==> config.mk <==
export PLATFORM = ihp-sg13g2
export DESIGN_NAME = mips_cpu_avalon_arbiter_flat
export DESIGN_NICKNAME = d
export VERILOG_FILES = /design/src/rtl/mips_cpu_avalon_pkg.sv /design/src/rtl/mips_cpu_avalon_arbiter_if.sv /design/src/rtl/mips_cpu_avalon_arb_pick.sv /design/src/rtl/mips_cpu_avalon_arbiter.sv /design/src/flat_wrapper.sv
export SDC_FILE = /design/constraint.sdc
export NUM_CORES = 1
export LEC_CHECK = 0
export BUFFER_PORTS_ARGS = -buffer_cell sg13g2_buf_2
export CORE_ASPECT_RATIO = 1.75
export CORE_MARGIN = 18
export CORE_UTILIZATION = 35
export CTS_CLUSTER_SIZE = 7
export DETAILED_ROUTE_END_ITERATION = 8
export SYNTH_ARGS = -nofsm -noshare
export SYNTH_HDL_FRONTEND = slang
export SYNTH_SLANG_ARGS = --single-unit
==> constraint.sdc <==
create_clock -name clk -period 2.25 [get_ports clk]
set_input_delay 0.45 -clock clk [delete_from_list [all_inputs] [get_ports clk]]
set_output_delay 0.45 -clock clk [all_outputs]
set_load 0.01 [all_outputs]
==> src/rtl/mips_cpu_avalon_pkg.sv <==
// Shared types for the MIPS CPU Avalon-MM arbiter.
package mips_cpu_avalon_pkg;

  typedef enum logic [1:0] {
    IDLE  = 2'd0,
    ISSUE = 2'd1,
    WAIT  = 2'd2
  } arb_state_t;

  typedef enum logic {
    M_INSTR = 1'b0,
    M_DATA  = 1'b1
  } master_t;

  localparam logic [3:0] BE_ALL = 4'hF;

endpackage

==> src/rtl/mips_cpu_avalon_arbiter_if.sv <==
// Avalon-MM bus bundle; master drives request fields, slave answers with stall and data.
interface mips_cpu_avalon_arbiter_if #(
  parameter int unsigned ADDR_W = 32,
  parameter int unsigned DATA_W = 32
);
  logic [ADDR_W-1:0]   address;
  logic                read;
  logic                write;
  logic [DATA_W/8-1:0] byteenable;
  logic [DATA_W-1:0]   writedata;
  logic                waitrequest;
  logic [DATA_W-1:0]   readdata;

  modport master (
    output address, read, write, byteenable, writedata,
    input  waitrequest, readdata
  );

  modport slave (
    input  address, read, write, byteenable, writedata,
    output waitrequest, readdata
  );
endinterface

==> src/rtl/mips_cpu_avalon_arb_pick.sv <==
// Combinational grant selector. ARB_ROUND_ROBIN_EN selects alternation on contention,
// otherwise data has fixed priority over instruction fetch.
module mips_cpu_avalon_arb_pick
  import mips_cpu_avalon_pkg::*;
(
  input  logic    req_instr_i,
  input  logic    req_data_i,
  input  master_t last_grant_i,
  output master_t grant_o,
  output logic    valid_o
);

`ifdef ARB_ROUND_ROBIN_EN
  always_comb begin
    valid_o = req_instr_i | req_data_i;
    grant_o = M_INSTR;
    if (req_instr_i && req_data_i) begin
      grant_o = (last_grant_i == M_INSTR) ? M_DATA : M_INSTR;
    end else if (req_data_i) begin
      grant_o = M_DATA;
    end
  end
`else
  logic unused_last_grant;
  assign unused_last_grant = last_grant_i;

  always_comb begin
    valid_o = req_instr_i | req_data_i;
    grant_o = req_data_i ? M_DATA : M_INSTR;
  end
`endif

endmodule

==> src/rtl/mips_cpu_avalon_arbiter.sv <==
// Shares one Avalon-MM RAM between the fetch and data ports of the CPU.
// Grant policy is selected by ARB_ROUND_ROBIN_EN (see mips_cpu_avalon_arb_pick).
module mips_cpu_avalon_arbiter
  import mips_cpu_avalon_pkg::*;
#(
  parameter int unsigned ADDR_W = 32,
  parameter int unsigned DATA_W = 32
) (
  input  logic                             clk,
  input  logic                             reset,
  mips_cpu_avalon_arbiter_if.slave         instr,
  mips_cpu_avalon_arbiter_if.slave         data,
  mips_cpu_avalon_arbiter_if.master        avm
);

  localparam int unsigned BE_W = DATA_W / 8;

  localparam logic [1:0] StIdle  = IDLE;
  localparam logic [1:0] StIssue = ISSUE;
  localparam logic [1:0] StWait  = WAIT;

  logic [1:0]        state_q, state_d;
  master_t           gnt_q, gnt_d;
  master_t           last_grant_q, last_grant_d;
  logic [ADDR_W-1:0] addr_q, addr_d;
  logic              read_q, read_d;
  logic              write_q, write_d;
  logic [BE_W-1:0]   be_q, be_d;
  logic [DATA_W-1:0] wdata_q, wdata_d;
  logic [DATA_W-1:0] instr_rdata_q, instr_rdata_d;
  logic [DATA_W-1:0] data_rdata_q, data_rdata_d;

  logic    req_instr, req_data;
  logic    pick_valid;
  master_t pick_grant;
  logic    done, instr_done, data_done, data_rd_done;

  // Fetch port is read-only; its write-side fields are never forwarded.
  logic unused_instr;
  assign unused_instr = ^{instr.write, instr.byteenable, instr.writedata};

  assign req_instr = instr.read;
  assign req_data  = data.read | data.write;

  mips_cpu_avalon_arb_pick u_pick (
    .req_instr_i  (req_instr),
    .req_data_i   (req_data),
    .last_grant_i (last_grant_q),
    .grant_o      (pick_grant),
    .valid_o      (pick_valid)
  );

  // A reset in the completing cycle cancels the transfer, so no master sees it end.
  assign done         = (state_q == StWait) && !avm.waitrequest && !reset;
  assign instr_done   = done && (gnt_q == M_INSTR);
  assign data_done    = done && (gnt_q == M_DATA);
  assign data_rd_done = data_done && !write_q;

  assign instr.waitrequest = req_instr && !instr_done;
  assign data.waitrequest  = req_data && !data_done;
  assign instr.readdata    = instr_done ? avm.readdata : instr_rdata_q;
  assign data.readdata     = data_rd_done ? avm.readdata : data_rdata_q;

  assign avm.address    = addr_q;
  assign avm.read       = read_q;
  assign avm.write      = write_q;
  assign avm.byteenable = be_q;
  assign avm.writedata  = wdata_q;

  always_comb begin
    state_d       = state_q;
    gnt_d         = gnt_q;
    last_grant_d  = last_grant_q;
    addr_d        = addr_q;
    read_d        = read_q;
    write_d       = write_q;
    be_d          = be_q;
    wdata_d       = wdata_q;
    instr_rdata_d = instr_rdata_q;
    data_rdata_d  = data_rdata_q;

    case (state_q)
      StIdle: begin
        if (pick_valid) begin
          gnt_d   = pick_grant;
          state_d = StIssue;
          if (pick_grant == M_DATA) begin
            addr_d  = data.address;
            be_d    = data.byteenable;
            wdata_d = data.writedata;
            // Read and write together is served as a write.
            write_d = data.write;
            read_d  = !data.write;
          end else begin
            addr_d  = instr.address;
            be_d    = '1;
            write_d = 1'b0;
            read_d  = 1'b1;
          end
        end
      end
      StIssue: state_d = StWait;
      StWait: begin
        if (!avm.waitrequest) begin
          read_d       = 1'b0;
          write_d      = 1'b0;
          last_grant_d = gnt_q;
          state_d      = StIdle;
        end
      end
      default: state_d = StIdle;
    endcase

    if (instr_done)   instr_rdata_d = avm.readdata;
    if (data_rd_done) data_rdata_d  = avm.readdata;
  end

  always_ff @(posedge clk) begin
    if (reset) begin
      state_q       <= StIdle;
      gnt_q         <= M_INSTR;
      last_grant_q  <= M_INSTR;
      addr_q        <= '0;
      read_q        <= 1'b0;
      write_q       <= 1'b0;
      be_q          <= '0;
      wdata_q       <= '0;
      instr_rdata_q <= '0;
      data_rdata_q  <= '0;
    end else begin
      state_q       <= state_d;
      gnt_q         <= gnt_d;
      last_grant_q  <= last_grant_d;
      addr_q        <= addr_d;
      read_q        <= read_d;
      write_q       <= write_d;
      be_q          <= be_d;
      wdata_q       <= wdata_d;
      instr_rdata_q <= instr_rdata_d;
      data_rdata_q  <= data_rdata_d;
    end
  end

endmodule

==> src/flat_wrapper.sv <==
// flat-port wrapper written by rule: the top's interface ports become plain ports
module mips_cpu_avalon_arbiter_flat import mips_cpu_avalon_pkg::*;
#(
  parameter int unsigned ADDR_W = 32,
  parameter int unsigned DATA_W = 32
)
  (clk, reset, instr_address, instr_read, instr_write, instr_byteenable, instr_writedata, instr_waitrequest, instr_readdata, data_address, data_read, data_write, data_byteenable, data_writedata, data_waitrequest, data_readdata, avm_address, avm_read, avm_write, avm_byteenable, avm_writedata, avm_waitrequest, avm_readdata);
  mips_cpu_avalon_arbiter_if #(.ADDR_W(ADDR_W), .DATA_W(DATA_W)) instr_i ();
  mips_cpu_avalon_arbiter_if #(.ADDR_W(ADDR_W), .DATA_W(DATA_W)) data_i ();
  mips_cpu_avalon_arbiter_if #(.ADDR_W(ADDR_W), .DATA_W(DATA_W)) avm_i ();
  input  logic clk;
  input  logic reset;
  input wire logic [$bits(instr_i.address)-1:0] instr_address;
  input wire logic [$bits(instr_i.read)-1:0] instr_read;
  input wire logic [$bits(instr_i.write)-1:0] instr_write;
  input wire logic [$bits(instr_i.byteenable)-1:0] instr_byteenable;
  input wire logic [$bits(instr_i.writedata)-1:0] instr_writedata;
  output wire logic [$bits(instr_i.waitrequest)-1:0] instr_waitrequest;
  output wire logic [$bits(instr_i.readdata)-1:0] instr_readdata;
  input wire logic [$bits(data_i.address)-1:0] data_address;
  input wire logic [$bits(data_i.read)-1:0] data_read;
  input wire logic [$bits(data_i.write)-1:0] data_write;
  input wire logic [$bits(data_i.byteenable)-1:0] data_byteenable;
  input wire logic [$bits(data_i.writedata)-1:0] data_writedata;
  output wire logic [$bits(data_i.waitrequest)-1:0] data_waitrequest;
  output wire logic [$bits(data_i.readdata)-1:0] data_readdata;
  output wire logic [$bits(avm_i.address)-1:0] avm_address;
  output wire logic [$bits(avm_i.read)-1:0] avm_read;
  output wire logic [$bits(avm_i.write)-1:0] avm_write;
  output wire logic [$bits(avm_i.byteenable)-1:0] avm_byteenable;
  output wire logic [$bits(avm_i.writedata)-1:0] avm_writedata;
  input wire logic [$bits(avm_i.waitrequest)-1:0] avm_waitrequest;
  input wire logic [$bits(avm_i.readdata)-1:0] avm_readdata;
  assign instr_i.address = instr_address;
  assign instr_i.read = instr_read;
  assign instr_i.write = instr_write;
  assign instr_i.byteenable = instr_byteenable;
  assign instr_i.writedata = instr_writedata;
  assign instr_waitrequest = instr_i.waitrequest;
  assign instr_readdata = instr_i.readdata;
  assign data_i.address = data_address;
  assign data_i.read = data_read;
  assign data_i.write = data_write;
  assign data_i.byteenable = data_byteenable;
  assign data_i.writedata = data_writedata;
  assign data_waitrequest = data_i.waitrequest;
  assign data_readdata = data_i.readdata;
  assign avm_address = avm_i.address;
  assign avm_read = avm_i.read;
  assign avm_write = avm_i.write;
  assign avm_byteenable = avm_i.byteenable;
  assign avm_writedata = avm_i.writedata;
  assign avm_i.waitrequest = avm_waitrequest;
  assign avm_i.readdata = avm_readdata;
  mips_cpu_avalon_arbiter #(.ADDR_W(ADDR_W), .DATA_W(DATA_W)) u_core (.clk(clk), .reset(reset), .instr(instr_i), .data(data_i), .avm(avm_i));
endmodule
# [Yosys cells after proc, flatten, opt, wreduce, memory -nomap -nowiden]
# Cells that the tools add are included.
[op_classes] shift=0 n_addsub=0 n_bitwise=3 n_div=0 magnitude_cmp=0 n_reduce_logical=19 n_mux=15 mul=0 n_eq_ne=4
[ops] cell="2-to-1 mux 32 bit" count=3
[ops] cell="logical AND 1 bit" count=7
[ops] cell="zero test 1 bit" count=6
[ops] cell="2-to-1 mux 1 bit" count=6
[ops] cell="case mux 2 bit (3 select lines)" count=1
[ops] cell="AND reduction 3 bit" count=2
[ops] cell="2-to-1 mux 2 bit" count=2
[ops] cell="2-to-1 mux 4 bit" count=1
[ops] cell="case mux 1 bit (2 select lines)" count=2
[ops] cell="AND reduction 2 bit" count=2
[ops] cell="== test 2 x 1 -> 1 bit (second input constant)" count=1
[ops] cell="== test 2 bit (second input constant)" count=1
[ops] cell="zero test 2 bit" count=1
[ops] cell="!= test 2 x 1 -> 1 bit (second input constant)" count=1
[ops] cell="!= test 2 bit (second input constant)" count=1
[ops] cell="OR 1 bit" count=2
[ops] cell="nonzero test 2 bit" count=1
[ops] cell="NOT 1 bit" count=1
[totals] regBits=137 wordCells=50 mem_bits_rw=0 mem_bits_ro=0 output_inout_bits=136 input_bits=175 latchBits=0 n_memories=0

# [Logic depth before layout (Yosys ltp)]
# Gate-level depths: netlist of run 1.
[logic_depth] ltp_word=6 depth_mapped=7 ltp_nobuf=4

# [By module]
# A second synthesis of run 1 with hierarchy kept.
[hier_totals] cells_unflattened=664 area_unflattened_um2=13488.2
[modules_own_cells] module="mips_cpu_avalon_arbiter" seq_area_each_um2=6760.5 n_inst=1 cells_per_inst=662 area_each_um2=13471.9
[modules_own_cells] module="mips_cpu_avalon_arb_pick" seq_area_each_um2=0.0 n_inst=1 cells_per_inst=2 area_each_um2=16.3

# [Least setup slack after synthesis of run 1]
# Ideal clock, no wire load.
[synth_path] kind="in2out" from="input port reset" to="output port data_readdata[0]" arrival_ns=1.271 cell_stages=5 n_path_buf=2 required_time_ns=1.800 setup_slack_ns=0.529 path_cell_list="buf_4 nand2b_2 nor4_2 buf_8 mux2_2"
[synth_via] elab_chain_cells=5
[synth_rtl] element="start: declaration" line_no="flat_wrapper.sv:12" source="input logic reset;"
[synth_rtl] element="zero test 1 bit" line_no="mips_cpu_avalon_arbiter.sv:54" source="assign done = (state_q == StWait) && !avm.waitrequest && !reset;"
[synth_rtl] element="logical AND 1 bit" line_no="mips_cpu_avalon_arbiter.sv:54"
[synth_rtl] element="logical AND 1 bit" line_no="mips_cpu_avalon_arbiter.sv:56" source="assign data_done = done && (gnt_q == M_DATA);"
[synth_rtl] element="logical AND 1 bit" line_no="mips_cpu_avalon_arbiter.sv:57" source="assign data_rd_done = data_done && !write_q;"
[synth_rtl] element="2-to-1 mux 32 bit"
[synth_rtl] element="end: declaration" line_no="flat_wrapper.sv:26" source="output wire logic [$bits(data_i.readdata)-1:0] data_readdata;"
# Every way passes these cells.

# [Worst setup path after layout of run 1]
[layout_path] from="register u_core.state_q[0]" to="output port instr_readdata[17]"
[layout_via] elab_chain_cells=5
[layout_rtl] element="start: declaration" line_no="mips_cpu_avalon_arbiter.sv:22" source="logic [1:0] state_q, state_d;"
[layout_rtl] element="start signal: assignment" line_no="mips_cpu_avalon_arbiter.sv:120" source="state_q <= StIdle;"
[layout_rtl] element="start signal: assignment" line_no="mips_cpu_avalon_arbiter.sv:131" source="state_q <= state_d;"
[layout_rtl] element="== test 2 bit" line_no="mips_cpu_avalon_arbiter.sv:54"
[layout_rtl] element="logical AND 1 bit (2 in a row)" line_no="mips_cpu_avalon_arbiter.sv:54"
[layout_rtl] element="logical AND 1 bit" line_no="mips_cpu_avalon_arbiter.sv:55" source="assign instr_done = done && (gnt_q == M_INSTR);"
[layout_rtl] element="2-to-1 mux 32 bit"
[layout_rtl] element="end: declaration" line_no="flat_wrapper.sv:19" source="output wire logic [$bits(instr_i.readdata)-1:0] instr_readdata;"
# Every way passes these cells.

==> results.tsv, run 1 <==
metric	value	unit
half-perimeter wire length after detailed placement	22000	µm
routed vias	5073	
Avg Cell Area, Syn	20.0	µm²
CTS buffer count	49	
worst-case clock buffer depth	3	
Synth area leader	dfrbpq_1	
P_sw	1.26	mW
Antenna diodes	0	
CP peak stage delay	260	ps
Setup Viol. Count Final	0	
Critical Path, Cell by Cell	nand2b_2 > nor4_1 > buf_2 > buf_1 > mux2_1 > buf_2	
Commonest cells post-synth	137 x dfrbpq_1, 77 x nor2_1, 68 x nand2_1	
YS warnings	1	
Die W	173	µm
Buffers & Inverters on Critical Path	3	
Max-Cap Viols	0	
final period utilization	90.2	%
P_int	5.87	mW
Lkg Pwr	1100	nW
Die Y-Extent	275	µm
vias in the first global route	5538	
part of the power in registers	49.5	%
Initial DRC Count	221	
initial antenna violation count	0	
required time worst endpoint	1800	ps
Synth top area share	58.5	%
reg-to-reg setup timing slack	910	ps
reg2reg end	u_core.avm.address[13]$_SDFFE_PP0P_	
Worst Path Class, Setup	flip-flop to output port	
clk sinks	137	
most common cell in the synthesized netlist	dfrbpq_1	
Comb power frac	8.4	%
peak supply drop	4.60	mV
power per cell area	430	mW/mm²
Main synth FF type	dfrbpq_1	
pin count of the biggest net entering global routing	17	
Register Area	0.00671	mm²
GRT overflow	0	
layout net count	1229	
Top Ports	311	
total global-route track usage	7.74	%
family with the most delay on the worst path	buffers and inverters	
Area Growth Syn to Fin	44.7	%
RSZ-0062 raised after global routing	no	
Post-CTS Resized	0	
vias per std cell	4.78	
Crit Path Max Fanout	8	
CTS tree	built	
area of the multi-input gates	0.00437	mm²
hold endpoint	u_core.avm.writedata[0]$_SDFFE_PP0P_	
FILL cells	1887	
Crit. End Element	output port	
Non-Filler Instances	1061	
DRT Pass-1 Iters	6	
skew final	3.64	ps
CTS Root Cell	buf_8	
initial core utilization	35.3	%
slowest stage cell, crit path	buf_1	
measured slew at the worst slew-check pin	325	ps
Remaining DRCs	0	
placed cells	1003	
# Taps	0	
Post-CTS Setup Inserts	0	
Hold Buf Count CTS	0	
Syn Std Cell Area	0.0115	mm²
# H-tree levels	5	
ranking of synthesized cells by area	dfrbpq_1 59%, mux2_1 10%, mux2_2 5.2%, nor2_1 4.9%, nand2_1 4.3%	
sequential share of the synthesized area	58.5	%
Clock Power Share	42.1	%
Core Area	0.0325	mm²
minimum clock period after layout	2030	ps
Hold WC Path Type	input pin to flip-flop	
Port Buf Inserts	273	
hold path startpoint	data_writedata[0]	
final wirelength	27200	µm
Routed WL per cell	25.6	µm
routability cong.	0.565	
DIE AREA	0.0476	mm²
Worst Path Arrival	1580	ps
max-fanout violation count	1	
share of cells above drive strength 1	36.9	%
Worst-Skew Late Latency	360	ps
Slew Limit Fails	0	
final hold vios	0	
Worst-path clk slew	30	ps
Max Freq	493	MHz
first-pass GRT wire length	40700	µm
row cnt	63	
Yosys reg bits	137	
critical path launch point type	flip-flop	
Synth cell types	23	
outcome	finished with violations	
switch share	17.6	%
slew margin rel.	87.1	%
critical path's most frequent cell	buf_2	
FF-to-FF path depth	6	
reg2reg start	u_core.state_q[1]$_SDFFE_PP0P_	
antenna viol nets, final	0	
Post-Synthesis Cells	574	
hold path cells	3	
Fin Setup TNS	0	ps
failing checks	max-fanout violations	
[cells in the final DEF, fill, tap and decap left out]
master,Yosys,final
dfrbpq_1,137,137
or2_1,2,2
mux2_2,30,30
a21oi_1,36,36
nor4_1,1,1
inv_1,0,9
nor2_1,77,77
nand3b_1,1,1
nor4_2,1,1
o21ai_1,1,1
nor3_1,37,37
buf_16,0,16
nand2_1,68,68
nor2b_2,30,30
nor2b_1,36,36
buf_1,30,56
buf_2,9,278
nand2b_1,2,2
buf_8,3,35
mux2_1,66,66
nand2b_2,2,2
and2_1,1,1
tiehi,1,137
nand3_1,2,2
[cell type report]
class	count	share of cell area (%)
clock inverter	9	0.295
sequential	137	40.4
tie	137	5.99
timing repair buffer	336	17.9
multi-input combinational	393	26.3
clock buffer	49	9.06
[stage by stage]
stage | cell area (µm²) | utilization [%] | total power [mW] | worst slack (ps) | hold slack [ps]
2_1_floorplan | 12500 | - | 3.86 | 529 | 298
3_3_place_gp | 15000 | 46.4 | 4.15 | 293 | 286
3_5_place_dp | 15000 | 46.4 | 4.16 | 261 | 289
4_1_cts | 16600 | 51.1 | 7.19 | 160 | 233
5_1_grt | 16600 | 51.1 | 7.40 | 30.5 | 221
6_report | 16600 | 51.1 | 7.13 | 221 | 257
[how the worst max path moves through the flow]
stage | startpoint | to | slack [ps] | cells past startpoint
detailed placement | reset | data_readdata[25] | 260 | 7
finish | u_core.state_q[0]$_SDFFE_PP0P_ | instr_readdata[17] | 220 | 6
global route | u_core.state_q[0]$_SDFFE_PP0P_ | instr_readdata[16] | 30 | 6
CTS | u_core.state_q[0]$_SDFFE_PP0P_ | instr_readdata[17] | 160 | 6
global placement | reset | data_readdata[25] | 290 | 7
floorplan | reset | data_readdata[0] | 530 | 5
[power groups by stage]
stage                     Clock (mW)  Combinational [mW]  Sequential, mW
after global routing            3.19               0.672            3.54
after CTS                       3.05               0.608            3.53
after floorplan                    0               0.285            3.57
after global placement             0               0.601            3.55
final                           3.00               0.600            3.53
after detailed placement           0               0.605            3.56
[metal layers]
layer / vias to the layer above / wire, µm / share of wire (%) / GRT usage, %
Metal5: - / 0 / 0 / 0
Metal4: 0 / 273 / 1.0 / 0
Metal3: 36 / 11200 / 41 / 11.2
Metal2: 2196 / 15700 / 58 / 21.0
Metal1: 2841 / - / - / -
[sequential cells by signal, summed over array words and instances, names as in the netlist]
name / flops
u_core.state_q: 2
u_core.instr_rdata_q: 32
u_core.avm.writedata: 32
u_core.avm.write: 1
u_core.gnt_q: 1
u_core.avm.byteenable: 4
u_core.data_rdata_q: 32
u_core.avm.read: 1
u_core.avm.address: 32
[kinds of logic (layout without fill, tap and decap cells)]
| group | count (synthesis) | after routing | share of synthesized area (%) |
|---|---|---|---|
| compound gates | 37 | 37 | 2.93 |
| flops | 137 | 137 | 58.5 |
| other cells | 1 | 137 | 0.0633 |
| buf+inv | 43 | 394 | 3.35 |
| mux | 96 | 96 | 15.7 |
| simple gates | 260 | 260 | 19.5 |
[worst min-delay path: stages]
cell	delay, ps
buf_2	60
nand2_1	30
a21oi_1	50
Note: power is estimated with default switching activity, not from simulation.
==> run 2, diff against run 1 <==
--- a/config.mk
+++ b/config.mk
@@ -9,6 +9,7 @@
 export CORE_ASPECT_RATIO = 1.75
 export CORE_MARGIN = 18
 export CORE_UTILIZATION = 35
+export CTS_BUF_LIST = sg13g2_buf_8
 export CTS_CLUSTER_SIZE = 7
 export DETAILED_ROUTE_END_ITERATION = 8
 export SYNTH_ARGS = -nofsm -noshare
==> run 2 against run 1 <==
Effect of this change:
- cell count did not move
- routed wire length fell by 0.58%
- critical path type unchanged
- core utilization fell by 1.1 points
- cell area fell by 2.1%
- first-iteration DRC count fell by 3.2%
- flip-flop and latch count did not move
- register-to-register slack improved by 20 ps
- die area did not move
- critical endpoint unchanged
- worst setup slack improved by 71 ps
- the flow still finishes with violations (max-fanout violations)
==> results.tsv, run 2 (synthesis results as in run 1) <==
metric	value	unit	change
Area Growth Syn to Fin	41.7	%	
critical path launch point type	flip-flop		
Remaining DRCs	0		unchanged
routed vias	5076		+0.059%
final hold vios	0		unchanged
Hold WC Path Type	flip-flop to flip-flop		
Top Ports	311		unchanged
RSZ-0062 raised after global routing	no		
Lkg Pwr	1110	nW	+1.0%
layout net count	1229		unchanged
final period utilization	87.0	%	-3.1 points
Post-CTS Resized	0		unchanged
first-pass GRT wire length	40500	µm	-0.49%
antenna viol nets, final	0		unchanged
most frequent cells in the layout	278 x buf_2, 137 x dfrbpq_1, 137 x tiehi		
reg2reg start	u_core.state_q[1]$_SDFFE_PP0P_		
initial antenna violation count	0		unchanged
vias per std cell	4.78		about the same
hold slack	294	ps	+37.0 ps
CTS buffer count	49		unchanged
total global-route track usage	7.72	%	-0.025 points
minimum clock period after layout	1960	ps	-70.8 ps
power per cell area	401	mW/mm²	-6.7%
Worst-Skew Late Latency	300	ps	-60 ps
pin count of the biggest net entering global routing	17		unchanged
Worst Path Arrival	1510	ps	-70 ps
commonest non-fill, non-tap cell in the layout	buf_2		
share of cells above drive strength 1	36.9	%	unchanged
max-fanout violation count	1		unchanged
clk sinks	137		unchanged
Buffers & Inverters on Critical Path	3		unchanged
Crit Path Max Fanout	8		unchanged
slew margin rel.	87.4	%	+0.33 points
reg2reg end	u_core.avm.address[13]$_SDFFE_PP0P_		
CTS Root Cell	buf_8		
family with the most delay on the worst path	buffers and inverters		
Crit. End Element	output port		
measured slew at the worst slew-check pin	316	ps	-8.35 ps
Die Y-Extent	275	µm	unchanged
hold path startpoint	u_core.avm.writedata[14]$_SDFFE_PP0P_		
routability cong.	0.565		unchanged
GRT overflow	0		unchanged
Hold Buf Count CTS	0		unchanged
Slew Limit Fails	0		unchanged
area of the multi-input gates	0.00437	mm²	unchanged
worst slack at placement	261	ps	unchanged
Max-Cap Viols	0		unchanged
Antenna diodes	0		unchanged
# H-tree levels	5		unchanged
slowest stage cell, crit path	buf_1		
initial core utilization	35.3	%	unchanged
required time worst endpoint	1800	ps	about the same
Fin Setup TNS	0	ps	unchanged
# Taps	0		unchanged
Final WS setup	292	ps	+70.8 ps
hold endpoint	u_core.avm.writedata[14]$_SDFFE_PP0P_		
Port Buf Inserts	273		unchanged
Critical Path, Cell by Cell	nand2b_2 > nor4_1 > buf_2 > buf_1 > mux2_1 > buf_2		
Worst-path clk slew	20	ps	about the same
row cnt	63		unchanged
DIE AREA	0.0476	mm²	unchanged
half-perimeter wire length after detailed placement	22000	µm	unchanged
FF-to-FF path depth	6		unchanged
final wirelength	27000	µm	-0.58%
CTS tree	built		
Max Freq	511	MHz	+3.6%
Die W	173	µm	unchanged
Post-CTS Setup Inserts	0		unchanged
Routed WL per cell	25.5	µm	-0.58%
hold path cells	2		-1
final core utilization	50.1	%	-1.1 points
critical path's most frequent cell	buf_2		
Register Area	0.00671	mm²	unchanged
failing checks	max-fanout violations		
DRT Pass-1 Iters	4		-2
skew final	6.37	ps	+2.73 ps
Setup Viol. Count Final	0		unchanged
Initial DRC Count	214		-3.2%
vias in the first global route	5536		-0.036%
worst-case clock buffer depth	3		unchanged
peak supply drop	8.53	mV	+85%
outcome	finished with violations		
Worst Path Class, Setup	flip-flop to output port		
CP peak stage delay	260	ps	about the same
reg-to-reg setup timing slack	930	ps	+20 ps
Core Area	0.0325	mm²	unchanged
FILL cells	1911		+1.3%
run 2: worst max-delay path by stage:
stage,start,endpoint,slack [ps],cells past startpoint
after CTS,u_core.state_q[0]$_SDFFE_PP0P_,instr_readdata[17],230,6
after detailed placement,reset,data_readdata[25],260,7
final,u_core.state_q[0]$_SDFFE_PP0P_,instr_readdata[17],290,6
after global placement,reset,data_readdata[25],290,7
after floorplan,reset,data_readdata[0],530,5
after global routing,u_core.state_q[0]$_SDFFE_PP0P_,instr_readdata[16],100,6
run 2: routing by layer:
layer   routed length, µm  vias to the layer above  global-route usage (%)
Metal2              15300                     2193                    20.8
Metal4                445                        0                       0
Metal1                  -                     2842                       -
Metal5                  0                        -                       0
Metal3              11200                       41                    11.2
run 2: worst reg2reg max path, stage delays in order, from the launching register on:
cell and delay, ps:
dfrbpq_1 200, nor2_1 210, nor2b_1 220, buf_1 190, buf_1 190, nor2_1 60
nor3_1 100
run 2: cell type report:
class	count	area share, %
clock buffers	49	7.11
clock inverters	9	0.301
multi-input cells	393	26.9
flip-flops and latches	137	41.3
tie cells	137	6.12
repair buffers	336	18.3
run 2: through the flow:
step                      instance area, µm²  std cells  total power [mW]
after floorplan                        12500        710              3.86
final                                  16300       1061              6.52
after CTS                              16300       1061              6.58
after detailed placement               15000       1003              4.16
after global routing                   16300       1061              6.78
after global placement                 15000       1003              4.15
run 2: power by group:
group | total (mW) | switching, mW | internal [mW]
registers | 3.53 | 0.0455 | 3.48
logic | 0.597 | 0.324 | 0.274
clock network | 2.39 | 0.788 | 1.60
==> run 3, diff against run 2 <==
--- a/config.mk
+++ b/config.mk
@@ -7,7 +7,7 @@
 export LEC_CHECK = 0
 export BUFFER_PORTS_ARGS = -buffer_cell sg13g2_buf_2
 export CORE_ASPECT_RATIO = 1.75
-export CORE_MARGIN = 18
+export CORE_MARGIN = 24
 export CORE_UTILIZATION = 35
 export CTS_BUF_LIST = sg13g2_buf_8
 export CTS_CLUSTER_SIZE = 7
==> run 3 against run 2 <==
Effect of this change:
- first-iteration DRC count fell by 4.7%
- highest routed layer unchanged
- the run still ends with max-fanout violations unresolved
- routed wire length rose by 6.3%
- register-to-register slack barely moved
- worst setup slack improved by 4.7 ps
- maximum frequency rose by 0.24%
- largest cell class unchanged
- sequential power barely moved
- clock-buffer cell count did not move
- clock power barely moved
- cell area barely moved
- die area rose by 12%
- core utilization rose by 0.67 points
- worst hold slack improved by 1.3 ps
==> results.tsv, run 3 (synthesis results as in run 1) <==
metric	value	unit	change
peak supply drop	4.85	mV	-43%
required time worst endpoint	1800	ps	about the same
outcome	finished with violations		
worst-case clock buffer depth	3		unchanged
critical path's most frequent cell	buf_2		
most frequent cells in the layout	278 x buf_2, 137 x dfrbpq_1, 137 x tiehi		
critical path launch point type	flip-flop		
Post-CTS Setup Inserts	0		unchanged
Hold Buf Count CTS	0		unchanged
Die W	185	µm	+6.9%
placed cells	1005		+0.20%
Die Y-Extent	287	µm	+4.4%
Hold WC Path Type	flip-flop to flip-flop		
GRT overflow	0		unchanged
DIE AREA	0.0531	mm²	+12%
first-pass GRT wire length	41900	µm	+3.3%
slew margin rel.	89.3	%	+1.9 points
Worst-Skew Late Latency	300	ps	about the same
skew final	5.54	ps	-0.827 ps
initial core utilization	35.8	%	+0.44 points
final wirelength	28700	µm	+6.3%
power per cell area	402	mW/mm²	+0.13%
CTS tree	built		
Worst-path clk slew	30	ps	about the same
final hold vios	0		unchanged
DRT Pass-1 Iters	4		unchanged
share of cells above drive strength 1	36.9	%	-0.070 points
row cnt	62		-1.6%
Max-Cap Viols	0		unchanged
routed vias	5058		-0.35%
Lkg Pwr	1080	nW	-2.6%
Initial DRC Count	204		-4.7%
worst slack at placement	285	ps	+24.1 ps
Top Ports	311		unchanged
RSZ-0062 raised after global routing	no		
Slew Limit Fails	0		unchanged
FILL cells	1884		-1.4%
Pwr Total	6.53	mW	+0.22%
vias per std cell	4.76		-0.54%
vias in the first global route	5649		+2.0%
Final WS setup	296	ps	+4.74 ps
clk sinks	137		unchanged
# Taps	0		unchanged
max-fanout violation count	1		unchanged
measured slew at the worst slew-check pin	269	ps	-47.6 ps
CTS Root Cell	buf_8		
routability cong.	0.562		-0.43%
Worst Path Class, Setup	flip-flop to output port		
CTS buffer count	49		unchanged
Port Buf Inserts	273		unchanged
final period utilization	86.8	%	-0.21 points
half-perimeter wire length after detailed placement	23700	µm	+7.4%
antenna viol nets, final	0		unchanged
# H-tree levels	5		unchanged
Buffers & Inverters on Critical Path	4		+1
Setup Viol. Count Final	0		unchanged
failing checks	max-fanout violations		
Area Growth Syn to Fin	41.8	%	about the same
Crit Path Max Fanout	8		unchanged
CP peak stage delay	220	ps	-40 ps
Fin Setup TNS	0	ps	unchanged
slowest stage cell, crit path	mux2_1		
Critical Path, Cell by Cell	nand2b_2 > nor4_1 > buf_2 > buf_8 > buf_1 > mux2_1 > buf_2		
commonest non-fill, non-tap cell in the layout	buf_2		
minimum clock period after layout	1950	ps	-4.74 ps
Antenna diodes	0		unchanged
Max Freq	512	MHz	+0.24%
family with the most delay on the worst path	buffers and inverters		
initial antenna violation count	0		unchanged
Crit. End Element	output port		
Non-Filler Instances	1063		+0.19%
layout net count	1231		+0.16%
total global-route track usage	7.31	%	-0.41 points
Routed WL per cell	27.0	µm	+6.1%
pin count of the biggest net entering global routing	17		unchanged
Core Area	0.0321	mm²	-1.2%
Worst Path Arrival	1500	ps	about the same
Remaining DRCs	0		unchanged
Post-CTS Resized	0		unchanged
==> run 3: cell count changes in the layout (fill, tap and decap cells not counted), sizes merged <==
cell  before  now
buf      385  387
==> run 3: worst paths after layout <==
kind         slack [ps]  cells after the start                             startpoint                               endpoint
min reg2reg         300                      2  u_core.avm.writedata[31]$_SDFFE_PP0P_  u_core.avm.writedata[31]$_SDFFE_PP0P_
max                 300                      7         u_core.state_q[0]$_SDFFE_PP0P_                     instr_readdata[31]
min                 300                      2  u_core.avm.writedata[31]$_SDFFE_PP0P_  u_core.avm.writedata[31]$_SDFFE_PP0P_
max reg2reg         920                      6         u_core.state_q[1]$_SDFFE_PP0P_     u_core.avm.address[9]$_SDFFE_PP0P_
==> run 3: metal layers <==
| metal | wire length [µm] | track usage (%) | vias up |
|---|---|---|---|
| Metal4 | 284 | 0 | 0 |
| Metal2 | 16200 | 18.9 | 2185 |
| Metal3 | 12300 | 11.2 | 30 |
| Metal1 | - | - | 2843 |
| Metal5 | 0 | 0 | - |
==> run 3: through the flow <==
stage / hold WS [ps] / utilization, % / cell area, µm²
floorplan: 298 / - / 12500
global placement: 286 / 47.0 / 15100
detailed placement: 290 / 47.0 / 15100
CTS: 293 / 50.7 / 16300
global route: 285 / 50.7 / 16300
finish: 296 / 50.7 / 16300
==> run 3: layout make-up <==
cell class | instances | area (µm²) | share of cell area (%)
Clock buffer | 49 | 1160 | 7.11
Multi-Input combinational cell | 393 | 4370 | 26.8
Tie cell | 137 | 994 | 6.11
Clock inverter | 9 | 49.0 | 0.301
Sequential cell | 137 | 6710 | 41.3
Timing Repair Buffer | 338 | 2990 | 18.4
==> run 3: power breakdown <==
group	switching, mW	internal [mW]	total (mW)
registers	0.0450	3.48	3.53
logic	0.329	0.274	0.603
clock network	0.797	1.60	2.40
total	1.17	5.36	6.53
==> run 3: worst reg2reg max path: stages, from the launching register on <==
cell	delay (ps)
dfrbpq_1	200
nor2_1	210
nor2b_1	250
buf_1	170
buf_1	200
nor2_1	70
nor3_1	100
